--- src/rtl/gpr_wb_if.sv ---
// gpr_wb_if: ID hazard query, long-latency result offer, pipeline writeback and RF write port bundle.
interface gpr_wb_if;
    logic        id_valid;
    logic        id_go;
    logic [4:0]  id_r1;
    logic [4:0]  id_r2;
    logic        id_r1_used;
    logic        id_r2_used;
    logic [4:0]  id_rw;
    logic        id_long;
    logic        issue_stall;
    logic        lu_valid;
    logic [4:0]  lu_rw;
    logic [31:0] lu_data;
    logic        lu_ready;
    logic        wb_we;
    logic [4:0]  wb_rw;
    logic [31:0] wb_din;
    logic        rf_we;
    logic [4:0]  rf_waddr;
    logic [31:0] rf_wdata;

    modport master (
        output id_valid, id_go, id_r1, id_r2, id_r1_used, id_r2_used, id_rw, id_long,
        output lu_valid, lu_rw, lu_data, wb_we, wb_rw, wb_din,
        input  issue_stall, lu_ready, rf_we, rf_waddr, rf_wdata
    );
    modport slave (
        input  id_valid, id_go, id_r1, id_r2, id_r1_used, id_r2_used, id_rw, id_long,
        input  lu_valid, lu_rw, lu_data, wb_we, wb_rw, wb_din,
        output issue_stall, lu_ready, rf_we, rf_waddr, rf_wdata
    );
endinterface

--- src/rtl/gpr_wb_scoreboard.sv ---
// gpr_wb_scoreboard: arbitrates the GPR write port between pipeline writeback and buffered
// long-latency results, and stalls ID on hazards against outstanding long-latency destinations.
module gpr_wb_scoreboard #(
    parameter int PEND_DEPTH = 2,
    parameter int MAX_OUT    = 4
) (
    input logic     clk,
    input logic     resetn,
    gpr_wb_if.slave bus
);
    localparam int PW = (PEND_DEPTH > 1) ? $clog2(PEND_DEPTH) : 1;
    localparam int CW = $clog2(PEND_DEPTH + 1);
    localparam int OW = $clog2(MAX_OUT + 1);

    logic [4:0]    fifo_rw_q   [PEND_DEPTH];
    logic [31:0]   fifo_data_q [PEND_DEPTH];
    logic [PW-1:0] rd_ptr_q, wr_ptr_q;
    logic [CW-1:0] fifo_cnt_q, fifo_cnt_d;
    logic [31:0]   sb_q, sb_d;
    logic [OW-1:0] out_cnt_q, out_cnt_d;
    logic          push, pop, sb_set, sb_clr;
    logic [4:0]    head_rw;
    logic [31:0]   head_data;

    assign head_rw   = fifo_rw_q[rd_ptr_q];
    assign head_data = fifo_data_q[rd_ptr_q];
    assign push      = bus.lu_valid & bus.lu_ready;
    assign pop       = !bus.wb_we && fifo_cnt_q != '0;
    assign sb_set    = bus.id_go & bus.id_long & (bus.id_rw != 5'd0);
    assign sb_clr    = pop & (head_rw != 5'd0);

    always_comb begin
        fifo_cnt_d = fifo_cnt_q + CW'(push) - CW'(pop);
        out_cnt_d  = out_cnt_q + OW'(sb_set) - OW'(sb_clr);
        sb_d       = sb_q;
        if (sb_clr) sb_d[head_rw] = 1'b0;
        if (sb_set) sb_d[bus.id_rw] = 1'b1;
        sb_d[0]    = 1'b0;
    end

    // Any nonzero id_rw is a destination: long ops and wb-path writes alike hit WAW.
    assign bus.issue_stall = bus.id_valid & (
        (bus.id_r1_used & sb_q[bus.id_r1]) |
        (bus.id_r2_used & sb_q[bus.id_r2]) |
        ((bus.id_rw != 5'd0) & sb_q[bus.id_rw]) |
        (bus.id_long & (out_cnt_q == OW'(MAX_OUT))));
    assign bus.lu_ready = fifo_cnt_q != CW'(PEND_DEPTH);
    assign bus.rf_we    = resetn & (bus.wb_we ? (bus.wb_rw != 5'd0) : sb_clr);
    assign bus.rf_waddr = !resetn ? 5'd0 : bus.wb_we ? bus.wb_rw : pop ? head_rw : 5'd0;
    assign bus.rf_wdata = !resetn ? 32'd0 : bus.wb_we ? bus.wb_din : pop ? head_data : 32'd0;

    always_ff @(posedge clk or negedge resetn) begin
        if (!resetn) begin
            rd_ptr_q   <= '0;
            wr_ptr_q   <= '0;
            fifo_cnt_q <= '0;
            sb_q       <= '0;
            out_cnt_q  <= '0;
        end else begin
            rd_ptr_q   <= rd_ptr_q + PW'(pop);
            wr_ptr_q   <= wr_ptr_q + PW'(push);
            fifo_cnt_q <= fifo_cnt_d;
            sb_q       <= sb_d;
            out_cnt_q  <= out_cnt_d;
        end
    end

    always_ff @(posedge clk) begin
        if (push) begin
            fifo_rw_q[wr_ptr_q]   <= bus.lu_rw;
            fifo_data_q[wr_ptr_q] <= bus.lu_data;
        end
    end

    sb_same_bit: assert property (@(posedge clk) disable iff (!resetn)
        !(sb_set && sb_clr && bus.id_rw == head_rw));
endmodule

--- src/flat_wrapper.sv ---
// flat-port wrapper written by rule: the top's interface ports become plain ports
module gpr_wb_scoreboard_flat 
#(
    parameter int PEND_DEPTH = 2,
    parameter int MAX_OUT    = 4
)
  (clk, resetn, bus_id_valid, bus_id_go, bus_id_r1, bus_id_r2, bus_id_r1_used, bus_id_r2_used, bus_id_rw, bus_id_long, bus_lu_valid, bus_lu_rw, bus_lu_data, bus_wb_we, bus_wb_rw, bus_wb_din, bus_issue_stall, bus_lu_ready, bus_rf_we, bus_rf_waddr, bus_rf_wdata);
  gpr_wb_if bus_i ();
  input logic clk;
  input logic resetn;
  input wire logic [$bits(bus_i.id_valid)-1:0] bus_id_valid;
  input wire logic [$bits(bus_i.id_go)-1:0] bus_id_go;
  input wire logic [$bits(bus_i.id_r1)-1:0] bus_id_r1;
  input wire logic [$bits(bus_i.id_r2)-1:0] bus_id_r2;
  input wire logic [$bits(bus_i.id_r1_used)-1:0] bus_id_r1_used;
  input wire logic [$bits(bus_i.id_r2_used)-1:0] bus_id_r2_used;
  input wire logic [$bits(bus_i.id_rw)-1:0] bus_id_rw;
  input wire logic [$bits(bus_i.id_long)-1:0] bus_id_long;
  input wire logic [$bits(bus_i.lu_valid)-1:0] bus_lu_valid;
  input wire logic [$bits(bus_i.lu_rw)-1:0] bus_lu_rw;
  input wire logic [$bits(bus_i.lu_data)-1:0] bus_lu_data;
  input wire logic [$bits(bus_i.wb_we)-1:0] bus_wb_we;
  input wire logic [$bits(bus_i.wb_rw)-1:0] bus_wb_rw;
  input wire logic [$bits(bus_i.wb_din)-1:0] bus_wb_din;
  output wire logic [$bits(bus_i.issue_stall)-1:0] bus_issue_stall;
  output wire logic [$bits(bus_i.lu_ready)-1:0] bus_lu_ready;
  output wire logic [$bits(bus_i.rf_we)-1:0] bus_rf_we;
  output wire logic [$bits(bus_i.rf_waddr)-1:0] bus_rf_waddr;
  output wire logic [$bits(bus_i.rf_wdata)-1:0] bus_rf_wdata;
  assign bus_i.id_valid = bus_id_valid;
  assign bus_i.id_go = bus_id_go;
  assign bus_i.id_r1 = bus_id_r1;
  assign bus_i.id_r2 = bus_id_r2;
  assign bus_i.id_r1_used = bus_id_r1_used;
  assign bus_i.id_r2_used = bus_id_r2_used;
  assign bus_i.id_rw = bus_id_rw;
  assign bus_i.id_long = bus_id_long;
  assign bus_i.lu_valid = bus_lu_valid;
  assign bus_i.lu_rw = bus_lu_rw;
  assign bus_i.lu_data = bus_lu_data;
  assign bus_i.wb_we = bus_wb_we;
  assign bus_i.wb_rw = bus_wb_rw;
  assign bus_i.wb_din = bus_wb_din;
  assign bus_issue_stall = bus_i.issue_stall;
  assign bus_lu_ready = bus_i.lu_ready;
  assign bus_rf_we = bus_i.rf_we;
  assign bus_rf_waddr = bus_i.rf_waddr;
  assign bus_rf_wdata = bus_i.rf_wdata;
  gpr_wb_scoreboard #(.PEND_DEPTH(PEND_DEPTH), .MAX_OUT(MAX_OUT)) u_core (.clk(clk), .resetn(resetn), .bus(bus_i));
endmodule
--- config.mk ---
export PLATFORM = ihp-sg13g2
export DESIGN_NAME = gpr_wb_scoreboard_flat
export DESIGN_NICKNAME = d
export VERILOG_FILES = /design/src/rtl/gpr_wb_if.sv /design/src/rtl/gpr_wb_scoreboard.sv /design/src/flat_wrapper.sv
export SDC_FILE = /design/constraint.sdc
export NUM_CORES = 1
export LEC_CHECK = 0
export ABC_AREA = 1
export BUFFER_PORTS_ARGS = -buffer_cell sg13g2_buf_2
export CORE_ASPECT_RATIO = 0.5
export CORE_UTILIZATION = 57
export DETAILED_ROUTE_END_ITERATION = 6
export GPL_TIMING_DRIVEN = 0
export PLACE_DENSITY = 0.83
export SLEW_MARGIN = 20
export SYNTH_ARGS = -nofsm -noshare
export SYNTH_HDL_FRONTEND = slang
export SYNTH_SLANG_ARGS = --single-unit
--- constraint.sdc ---
create_clock -name clk -period 1.5 [get_ports clk]
set_clock_uncertainty 0.1 [all_clocks]
set_input_delay 0.3 -clock clk [delete_from_list [all_inputs] [get_ports clk]]
set_output_delay 0.3 -clock clk [all_outputs]
set_load 0.05 [all_outputs]
==> results of run 1 <==
how the worst max path moves through the flow:
stage / slack [ps] / cells past startpoint / end / startpoint
floorplan: -30 / 12 / bus_issue_stall / bus_id_r1[2]
global placement: -590 / 6 / bus_rf_wdata[21] / resetn
detailed placement: -560 / 9 / bus_rf_wdata[23] / resetn
CTS: -210 / 10 / bus_rf_wdata[30] / u_core.rd_ptr_q
global route: -400 / 9 / bus_rf_we / u_core.rd_ptr_q
finish: -300 / 10 / bus_rf_we / u_core.rd_ptr_q
cells in the mapped netlist:
library cell | instances | area (um2)
nand2_1 | 211 | 1531
o21ai_1 | 149 | 1352
dfrbpq_1 | 112 | 5487
inv_1 | 92 | 500.8
a21oi_1 | 89 | 807.4
nand3_1 | 47 | 426.4
nor2b_1 | 40 | 362.9
buf_1 | 37 | 268.5
nand2b_1 | 37 | 335.7
nor2_1 | 28 | 203.2
nand2_2 | 15 | 163.3
buf_2 | 14 | 127.0
a22oi_1 | 8 | 86.79
nor3_1 | 6 | 54.43
xnor2_1 | 5 | 72.58
nor2_2 | 3 | 32.66
a21o_1 | 1 | 12.70
a21oi_2 | 1 | 14.52
buf_16 | 1 | 45.36
inv_2 | 1 | 7.258
inv_8 | 1 | 18.14
nand2b_2 | 1 | 14.52
nand3b_1 | 1 | 12.70
nand4_1 | 1 | 10.89
nor2b_2 | 1 | 12.70
nor4_1 | 1 | 10.89
or2_1 | 1 | 9.072
tiehi | 1 | 7.258
xor2_1 | 1 | 14.52
power groups by stage:
stage / clock, W / sequential, W / combinational (W)
5_1_grt: 0.00257 / 0.00673 / 0.00674
6_report: 0.00249 / 0.00665 / 0.00640
2_1_floorplan: 0 / 0.00629 / 0.00288
3_5_place_dp: 0 / 0.00647 / 0.00395
3_3_place_gp: 0 / 0.00641 / 0.00368
4_1_cts: 0.00245 / 0.00647 / 0.00532
flip-flops by register name (all words and copies together), names as in the netlist:
| register | flops |
|---|---|
| u_core.sb_q | 31 |
| u_core.fifo_cnt_q | 2 |
| u_core.fifo_rw_q | 10 |
| u_core.out_cnt_q | 3 |
| u_core.rd_ptr_q | 1 |
| u_core.wr_ptr_q | 1 |
| u_core.fifo_data_q | 64 |
cell type report:
cell class	count	share of cell area, %
Multi-Input combinational cell	647	34.45
Clock buffer	17	4.260
Inverter	94	3.383
Tie cell	74	3.053
Sequential cell	112	31.41
Buffer	49	3.992
Timing Repair Buffer	244	19.45
cells by family after synthesis:
kind of cell	count (synthesis)	share of synthesized area (%)
flops	112	45.72
compound gates	248	18.94
simple gates	393	26.50
other cells	1	0.06047
xor+xnor	6	0.7256
buf+inv	146	8.058
stage by stage:
stage	total power, W	instances	cell area (um2)	hold slack (ps)
final	0.01554	1237	17590	90.24
after global routing	0.01605	1237	17590	80.25
after CTS	0.01425	1218	16860	76.11
after detailed placement	0.01041	1160	14250	179.2
after global placement	0.01009	1110	13890	173.3
after floorplan	0.009162	979	12700	159.6
placed cells by master (no fill, tap or decap), types with 4 or more instances in the layout:
master	instances
nand2b_1	36
dfrbpq_1	91
nor2_2	16
a21oi_2	58
buf_4	21
o21ai_1	149
buf_2	123
dfrbpq_2	21
buf_1	67
buf_8	70
inv_1	72
nor2b_1	22
inv_2	14
nand3_1	47
nand2_1	190
a22oi_1	8
inv_4	6
nor2_1	15
xnor2_1	5
tiehi	74
nor2b_2	19
buf_16	29
a21oi_1	32
nor3_1	4
nand2_2	36
metal layers:
metal,GRT usage [%],up-vias
Metal2,37.21,3931
Metal4,1.950,36
Metal1,-,3609
Metal5,0,-
Metal3,17.96,777
critical path, delay by kind of cell (launching register included):
family	cells	cell delay, ps
simple gates	5	420
flops	1	240
compound gates	1	80
buf+inv	4	350
timing repair:
action / in CTS / in global routing
pin swaps: 30 / 55
resized for setup: 246 / 133
hold endpoints to repair: 0 / 0
setup buffers: 43 / 32
endpoints found under the setup margin: 61 / 125
==> impl_metrics.json, run 1 <==
{
  "internal-power_w": 0.01056,
  "drive_gt1_share_pct": 33.87,
  "finalSetupTns_ps": -7879,
  "via_per_inst": 6.753,
  "post-route-util_pct": 87.53,
  "fmax_mhz": 556.0,
  "grt_pass1_wl_um": 53030,
  "clockBufferDepth": 2,
  "die-height_um": 137.6,
  "synthCells": 906,
  "area_growth_pct": 46.56,
  "grt_pass1_vias": 7486,
  "io_pins": 138,
  "routedWlPerCell_um": 32.23,
  "core_um2": 20100,
  "reg2reg_slack_ps": -90,
  "worstPathCellList": "buf_8 -> inv_8 -> nand2_2 -> nand2_2 -> nor2_2 -> nand3_1 -> buf_1 -> nand2_2 -> a21oi_2 -> buf_8",
  "hpwl_um": 22920,
  "violations": "max-fanout violations, negative setup slack",
  "metal4WireLength_um": 5546,
  "share_comb_of_total_power_pct": 41.2,
  "synth_area_um2": 12000,
  "final.min_clock_period_ps": 1798,
  "cts-root-buf": "buf_8",
  "fp.dieW_um": 240.2,
  "htree_num_levels": 4,
  "dp_slack_ps": -557.8,
  "gp_congestion": 0.5197,
  "drv_fanout": 1,
  "crit_slowest_cell": "dfrbpq_2",
  "seqPwrFrac_pct": 42.8,
  "switchingPower_w": 0.004973,
  "reg2reg_from": "u_core.rd_ptr_q",
  "cpMostUsedCell": "nand2_2",
  "grt.total_usage_pct": 13.67,
  "path_max_fanout": 5,
  "globalRouteOverflowTotal": 0,
  "syn_avg_cell_area_um2": 13.25,
  "power_density_nw_per_um2": 883.2,
  "whs_path_depth": 3,
  "drc": 0,
  "ir_worst_vdd_uv": 23810,
  "nWellTaps": 0,
  "drt_iter0_drc": 1075,
  "setup_viol_count_final": 69,
  "rsz0062_at_grt": "yes",
  "grt_max_degree": 17,
  "p_leak_nw": 360.3,
  "cts_inserted_buffers": 17,
  "dr.max_layer_used": "Metal5",
  "min_path_type": "in -> reg",
  "nets": 1337,
  "crit_required_ps": 1100,
  "slew_violations": 0,
  "multi_input_area_um2": 6060,
  "hold_buffers": 0,
  "drt-metal2-wl_um": 19530,
  "worstMarginPinSlew_ps": 293.3,
  "start_util_pct": 59.72,
  "crit_path_end_kind": "primary output",
  "fp-row-count": 26,
  "path_class": "reg -> out",
  "switching_share_pct": 32.01,
  "r2r_cells": 12,
  "hold_viol": 0,
  "num_antenna_cells": 0,
  "seq_area_um2": 5525,
  "antenna_found_initial": 0,
  "critPathMaxStageDelay_ps": 240,
  "metal3_length_um": 14600,
  "max-slew-margin-rel_pct": 88.30,
  "dieArea_um2": 33050,
  "ys_warn_count": 1,
  "clkLatencyLatePin_ps": 300,
  "start_kind": "flip-flop",
  "status": "finished with violations",
  "fillCellCount": 578,
  "whs_endpoint": "u_core.fifo_data_q[0][7]",
  "cts_tree": "done",
  "fin_ws_ps": -298.5,
  "yosysUniqueCellTypes": 29,
  "io_buffers": 131,
  "ant_nets": 0,
  "ys_ff_latch": 112,
  "hp-start": "bus_lu_data[7]",
  "drv_cap": 0,
  "first_pass_iters": 5,
  "wirelength_um": 39860,
  "clkTransAtPathRegs_ps": 30,
  "cp.arrival_ps": 1400,
  "crit-reg2reg-capture": "u_core.sb_q[23]",
  "clock-sinks": 112,
  "pwr-share-clk_pct": 16.0,
  "vias": 8353,
  "post-route-period-util_pct": 119.9,
  "seq_area_frac_synth_pct": 45.72
}
Power figures use the tool's default switching activity.
==> inputs of run 2 (changes only) <==
--- a/config.mk
+++ b/config.mk
@@ -7,11 +7,13 @@
 export LEC_CHECK = 0
 export ABC_AREA = 1
 export BUFFER_PORTS_ARGS = -buffer_cell sg13g2_buf_2
+export CELL_PAD_IN_SITES_DETAIL_PLACEMENT = 1
+export CELL_PAD_IN_SITES_GLOBAL_PLACEMENT = 1
 export CORE_ASPECT_RATIO = 0.5
-export CORE_UTILIZATION = 57
+export CORE_UTILIZATION = 43
 export DETAILED_ROUTE_END_ITERATION = 6
 export GPL_TIMING_DRIVEN = 0
-export PLACE_DENSITY = 0.83
+export PLACE_DENSITY_LB_ADDON = 0.1
 export SLEW_MARGIN = 20
 export SYNTH_ARGS = -nofsm -noshare
 export SYNTH_HDL_FRONTEND = slang
==> run 2 against run 1 <==
Effect of this change: the run still ends with max-fanout violations, negative setup slack unresolved; die area is 26% higher; via count is 12% lower; sequential share of layout area is 0.13 points lower; power is 2.5% lower; fmax is 5.0% higher; register-to-register slack better by 110 ps; clock-buffer cell count stayed put; setup slack better by 85 ps; global-route usage is 2.2 points lower; critical path type unchanged; largest cell class unchanged; highest routed layer is now Metal4.
==> impl_metrics.json, run 2 (synthesis results as in run 1) <==
{
  "share_comb_of_total_power_pct": 40.0,
  "drv_fanout": 1,
  "dp_cells": 1161,
  "core_um2": 26730,
  "worstMarginPinSlew_ps": 307.1,
  "final_cell_mix": "nand2_1, o21ai_1, buf_2",
  "cpLargestDelayFamily": "buffers and inverters",
  "switching_share_pct": 30.94,
  "reg_top3": "u_core.fifo_data_q (64), u_core.sb_q (31), u_core.fifo_rw_q (10)",
  "whs_path_depth": 3,
  "crit_slowest_cell": "dfrbpq_2",
  "antenna_found_initial": 0,
  "fmax_mhz": 583.7,
  "fin_hold_ws_ps": 91.85,
  "nets": 1333,
  "critPathMaxStageDelay_ps": 220,
  "htree_num_levels": 4,
  "cts-root-buf": "buf_8",
  "min_path_type": "in -> reg",
  "crit_path_end_kind": "primary output",
  "cp.arrival_ps": 1310,
  "power_density_nw_per_um2": 856.5,
  "die-height_um": 153.1,
  "grt_pass1_wl_um": 55360,
  "ant_nets": 0,
  "drt_iter0_drc": 512,
  "clock-sinks": 112,
  "critical_path_buf_inv_count": 5,
  "switchingPower_w": 0.004686,
  "worstPathCellList": "buf_16 -> buf_16 -> buf_16 -> buf_16 -> nor2b_1 -> a21oi_1 -> nand2b_1 -> a21oi_2 -> buf_8",
  "regMostFlops": "u_core.fifo_data_q",
  "drv_cap": 0,
  "cts_tree": "done",
  "setup_viol_count_final": 39,
  "post-route-util_pct": 66.16,
  "cp.depth": 9,
  "path_class": "reg -> out",
  "clkLatencyLatePin_ps": 300,
  "final.min_clock_period_ps": 1713,
  "slew_violations": 0,
  "routedWlPerCell_um": 30.95,
  "post-route-period-util_pct": 114.2,
  "area_growth_pct": 47.33,
  "r2r_cells": 11,
  "largest_reg_flops": 64,
  "io_pins": 138,
  "hold_buffers": 0,
  "path_max_fanout": 8,
  "hold_viol": 0,
  "fin_cells": 1233,
  "dieArea_um2": 41540,
  "internal-power_w": 0.01046,
  "status": "finished with violations",
  "hpwl_um": 25520,
  "vias": 7345,
  "seqPwrFrac_pct": 43.5,
  "cpMostUsedCell": "buf_16",
  "start_util_pct": 44.91,
  "ir_worst_vdd_uv": 18020,
  "via_per_inst": 5.957,
  "io_buffers": 131,
  "crit_required_ps": 1100,
  "violations": "max-fanout violations, negative setup slack",
  "wirelength_um": 38160,
  "first_pass_iters": 5,
  "place_area_um2": 14260,
  "grt_max_degree": 17,
  "fp.dieW_um": 271.3,
  "nWellTaps": 0,
  "p_leak_nw": 579.1,
  "fin_ws_ps": -213.1,
  "rsz0062_at_grt": "yes",
  "final_area_um2": 17680,
  "clockBufferDepth": 2,
  "drive_gt1_share_pct": 34.47,
  "num_antenna_cells": 0,
  "cts_inserted_buffers": 17,
  "fp-row-count": 30,
  "pwr-share-clk_pct": 16.5,
  "clkTransAtPathRegs_ps": 30,
  "drc": 0,
  "gp_congestion": 0.5146,
  "grt_pass1_vias": 7599,
  "grt.total_usage_pct": 11.48,
  "globalRouteOverflowTotal": 0,
  "max-slew-margin-rel_pct": 87.75,
  "mostFrequentLayoutCell": "nand2_1",
  "start_kind": "flip-flop"
}
==> run 2: cell types whose count changed in the layout (fill, tap and decap cells not counted), sizes merged <==
cell / change
buf: -4
==> run 2: final cells by class <==
| cell class | count | area, um2 |
|---|---|---|
| multi-input cells | 647 | 6100 |
| tie cells | 74 | 537.1 |
| repair buffers | 239 | 3380 |
| inverters | 94 | 593.3 |
| flip-flops and latches | 112 | 5530 |
| clock buffers | 17 | 749.3 |
| plain buffers | 50 | 792.9 |
| fillers | 1786 | 9043 |
==> run 2: timing repair <==
item | 4_1_cts | 5_1_grt
gates cloned | 0 | 0
gates resized for setup | 294 | 95
pin swaps | 36 | 54
setup endpoints to repair | 91 | 109
setup buffers | 44 | 24
==> run 2: power groups by stage <==
stage,clock [W],sequential [W],combinational [W]
floorplan,0,0.00629,0.00288
global placement,0,0.00642,0.00377
detailed placement,0,0.00647,0.00404
CTS,0.00248,0.00649,0.00535
global route,0.00262,0.00670,0.00652
finish,0.00249,0.00659,0.00606
==> run 2: layer usage <==
layer	vias up	part of all wire [%]	routed length, um	global-route usage (%)
Metal4	0	6.1	2310	0.8422
Metal3	279	36	13710	15.42
Metal2	3462	58	22140	31.45
Metal1	3604	-	-	-
Metal5	-	0	0	0
==> run 2: final timing paths <==
path                                            from                        end  slack, ps
hold / removal                       bus_lu_data[16]  u_core.fifo_data_q[1][16]         90
hold reg to reg            u_core.fifo_data_q[0][15]  u_core.fifo_data_q[0][15]        190
max in group asynchronous                     resetn             u_core.sb_q[8]        790
min in group asynchronous                     resetn            u_core.sb_q[20]        210
setup reg to reg                u_core.fifo_cnt_q[1]            u_core.sb_q[19]         20
setup / recovery                     u_core.rd_ptr_q           bus_rf_wdata[30]       -210
==> run 2: through the flow <==
stage	setup TNS (ps)	power, W	setup slack [ps]
after floorplan	-25.60	0.009162	-25.60
after global placement	-15880	0.01019	-565.3
after detailed placement	-25520	0.01051	-742.3
after CTS	-6139	0.01431	-196.7
after global routing	-10230	0.01585	-346.4
final	-5200	0.01515	-213.1
==> run 2: worst min-delay path, delay by kind of cell <==
| kind | cells | cell delay [ps] |
|---|---|---|
| AO/OA/AOI/OAI | 1 | 60 |
| buffers and inverters | 2 | 100 |
==> inputs of run 3 (changes only) <==
--- a/config.mk
+++ b/config.mk
@@ -7,12 +7,12 @@
 export LEC_CHECK = 0
 export ABC_AREA = 1
 export BUFFER_PORTS_ARGS = -buffer_cell sg13g2_buf_2
+export CAP_MARGIN = 30
 export CELL_PAD_IN_SITES_DETAIL_PLACEMENT = 1
 export CELL_PAD_IN_SITES_GLOBAL_PLACEMENT = 1
 export CORE_ASPECT_RATIO = 0.5
 export CORE_UTILIZATION = 43
 export DETAILED_ROUTE_END_ITERATION = 6
-export GPL_TIMING_DRIVEN = 0
 export PLACE_DENSITY_LB_ADDON = 0.1
 export SLEW_MARGIN = 20
 export SYNTH_ARGS = -nofsm -noshare
==> constraint.sdc (replaced) <==
create_clock -name clk -period 1.5 [get_ports clk]
set_clock_uncertainty 0.1 [all_clocks]
set_input_delay 0.075 -clock clk [delete_from_list [all_inputs] [get_ports clk]]
set_output_delay 0.075 -clock clk [all_outputs]
set_load 0.05 [all_outputs]
==> run 3 against run 2 <==
Effect of this change: the run ends with max-fanout violations unresolved; clock-buffer cell count unchanged; cell count increased by 0.73%; sequential share of layout area increased by 1.8 points; clock power decreased by 2%; critical path depth unchanged; via count decreased by 4.3%; first-iteration DRC count decreased by 20%; hold slack got worse by 59 ps; non-clock buffer count increased by 9; register-to-register slack got worse by 20 ps; wire length decreased by 15%; combinational power decreased by 20%; critical endpoint is now u_core.out_cnt_q[1]; largest power group unchanged.
==> impl_metrics.json, run 3 (synthesis results as in run 1) <==
{
  "status": "finished with violations",
  "violations": "max-fanout violations",
  "internal-power_w": 0.009706,
  "worstMarginPinSlew_ps": 313.1,
  "routedWlPerCell_um": 26.20,
  "rsz0062_at_grt": "yes",
  "gp_congestion": 0.5171,
  "drt-metal2-wl_um": 19280,
  "ant_nets": 0,
  "ir_worst_vdd_uv": 18990,
  "mostFrequentLayoutCell": "nand2_1",
  "fp-row-count": 30,
  "finalSetupTns_ps": 0,
  "vias": 7032,
  "drv_cap": 0,
  "grt_pass1_wl_um": 48180,
  "clkTransAtPathRegs_ps": 30,
  "crit_required_ps": 1560,
  "globalRouteOverflowTotal": 0,
  "metal3_length_um": 12360,
  "power_density_nw_per_um2": 827.0,
  "min_path_type": "in -> reg",
  "die-height_um": 153.1,
  "share_comb_of_total_power_pct": 35.0,
  "cts_tree": "done",
  "io_buffers": 137,
  "slew_violations": 0,
  "reg_top3": "u_core.fifo_data_q (64), u_core.sb_q (31), u_core.fifo_rw_q (10)",
  "setup_viol_count_final": 0,
  "largest_reg_flops": 64,
  "fillCellCount": 1846,
  "num_antenna_cells": 0,
  "drc": 0,
  "hold_viol": 0,
  "path_max_fanout": 6,
  "grt.total_usage_pct": 9.683,
  "start_kind": "flip-flop",
  "htree_num_levels": 4,
  "clock-sinks": 112,
  "final_cell_mix": "nand2_1, o21ai_1, buf_2",
  "seqPwrFrac_pct": 47.4,
  "fmax_mhz": 667.6,
  "first_pass_iters": 4,
  "nWellTaps": 0,
  "hpwl_um": 23600,
  "post-route-period-util_pct": 99.86,
  "clkLatencyLatePin_ps": 300,
  "cts_inserted_buffers": 17,
  "max-slew-margin-rel_pct": 87.51,
  "wirelength_um": 32540,
  "cts-root-buf": "buf_8",
  "cp.arrival_ps": 1560,
  "path_class": "reg -> reg",
  "dieArea_um2": 41540,
  "io_pins": 138,
  "drv_fanout": 1,
  "switching_share_pct": 29.71,
  "crit_path_end_kind": "flip-flop",
  "antenna_found_initial": 0,
  "via_per_inst": 5.662,
  "nets": 1342,
  "post-route-util_pct": 62.48,
  "p_leak_nw": 618.4,
  "drt_iter0_drc": 412,
  "grt_pass1_vias": 7208,
  "area_growth_pct": 39.12,
  "core_um2": 26730,
  "switchingPower_w": 0.004102,
  "pwr-share-clk_pct": 17.6,
  "drive_gt1_share_pct": 23.51,
  "start_util_pct": 44.91,
  "regMostFlops": "u_core.fifo_data_q",
  "final.min_clock_period_ps": 1498,
  "metal4WireLength_um": 894,
  "fin_hold_ws_ps": 32.70,
  "fp.dieW_um": 271.3,
  "clockBufferDepth": 2,
  "grt_max_degree": 17
}
-- run 3: worst paths after layout --
| check | from | endpoint | slack (ps) | cells past startpoint |
|---|---|---|---|---|
| max | u_core.rd_ptr_q | u_core.out_cnt_q[1] | 2 | 9 |
| min | bus_id_rw[4] | u_core.sb_q[9] | 30 | 4 |
| max reg2reg | u_core.rd_ptr_q | u_core.out_cnt_q[1] | 2 | 9 |
| min reg2reg | u_core.fifo_cnt_q[1] | u_core.fifo_cnt_q[1] | 180 | 1 |
| max in group asynchronous | resetn | u_core.fifo_cnt_q[0] | 440 | 4 |
| min in group asynchronous | resetn | u_core.sb_q[10] | 300 | 2 |
-- run 3: layout make-up --
class / instances / area, um2 / share of cell area, %
tie cells: 74 / 537.1 / 3.216
flip-flops and latches: 112 / 5521 / 33.07
clock buffers: 17 / 749.3 / 4.488
inverters: 94 / 555.2 / 3.325
multi-input cells: 647 / 5757 / 34.48
repair buffers: 298 / 3578 / 21.43
-- run 3: power by group through the flow --
stage	Combinational, W	Clock [W]	Sequential, W
finish	0.00483	0.00243	0.00655
global route	0.00531	0.00257	0.00667
CTS	0.00407	0.00246	0.00652
detailed placement	0.00382	0	0.00654
global placement	0.00368	0	0.00652
floorplan	0.00282	0	0.00629
-- run 3: stage by stage --
stage | instances | worst slack (ps) | power, W | cell area (um2)
after floorplan | 979 | 170.6 | 0.009104 | 12530
after global placement | 1149 | 108.8 | 0.01020 | 14030
after detailed placement | 1149 | 40.94 | 0.01036 | 14030
after CTS | 1217 | 5.036 | 0.01304 | 15730
after global routing | 1242 | -79.55 | 0.01454 | 16700
final | 1242 | 2.039 | 0.01381 | 16700
-- run 3: worst max-delay path, cell delays in order (launching register included) --
cell	delay (ps)
dfrbpq_2	230
buf_8	100
nor2_1	40
nand2b_2	150
nand3_1	100
buf_1	100
nand3_1	130
xnor2_1	180
buf_1	120
xor2_1	120
-- run 3: routing by layer --
metal / vias up / part of all wire (%) / global-route usage, %
Metal1: 3619 / - / -
Metal2: 3301 / 59 / 26.44
Metal3: 112 / 38 / 13.45
Metal4: 0 / 2.7 / 0.2391
Metal5: - / 0 / 0
-- run 3: repair_timing --
action                                 4_1_cts  5_1_grt
hold buffers                                48        0
endpoints found under the hold margin       89        0
resized for setup                           38      135
pin swaps                                    3       27
setup endpoints to repair                   37       39
setup buffers                                3       25
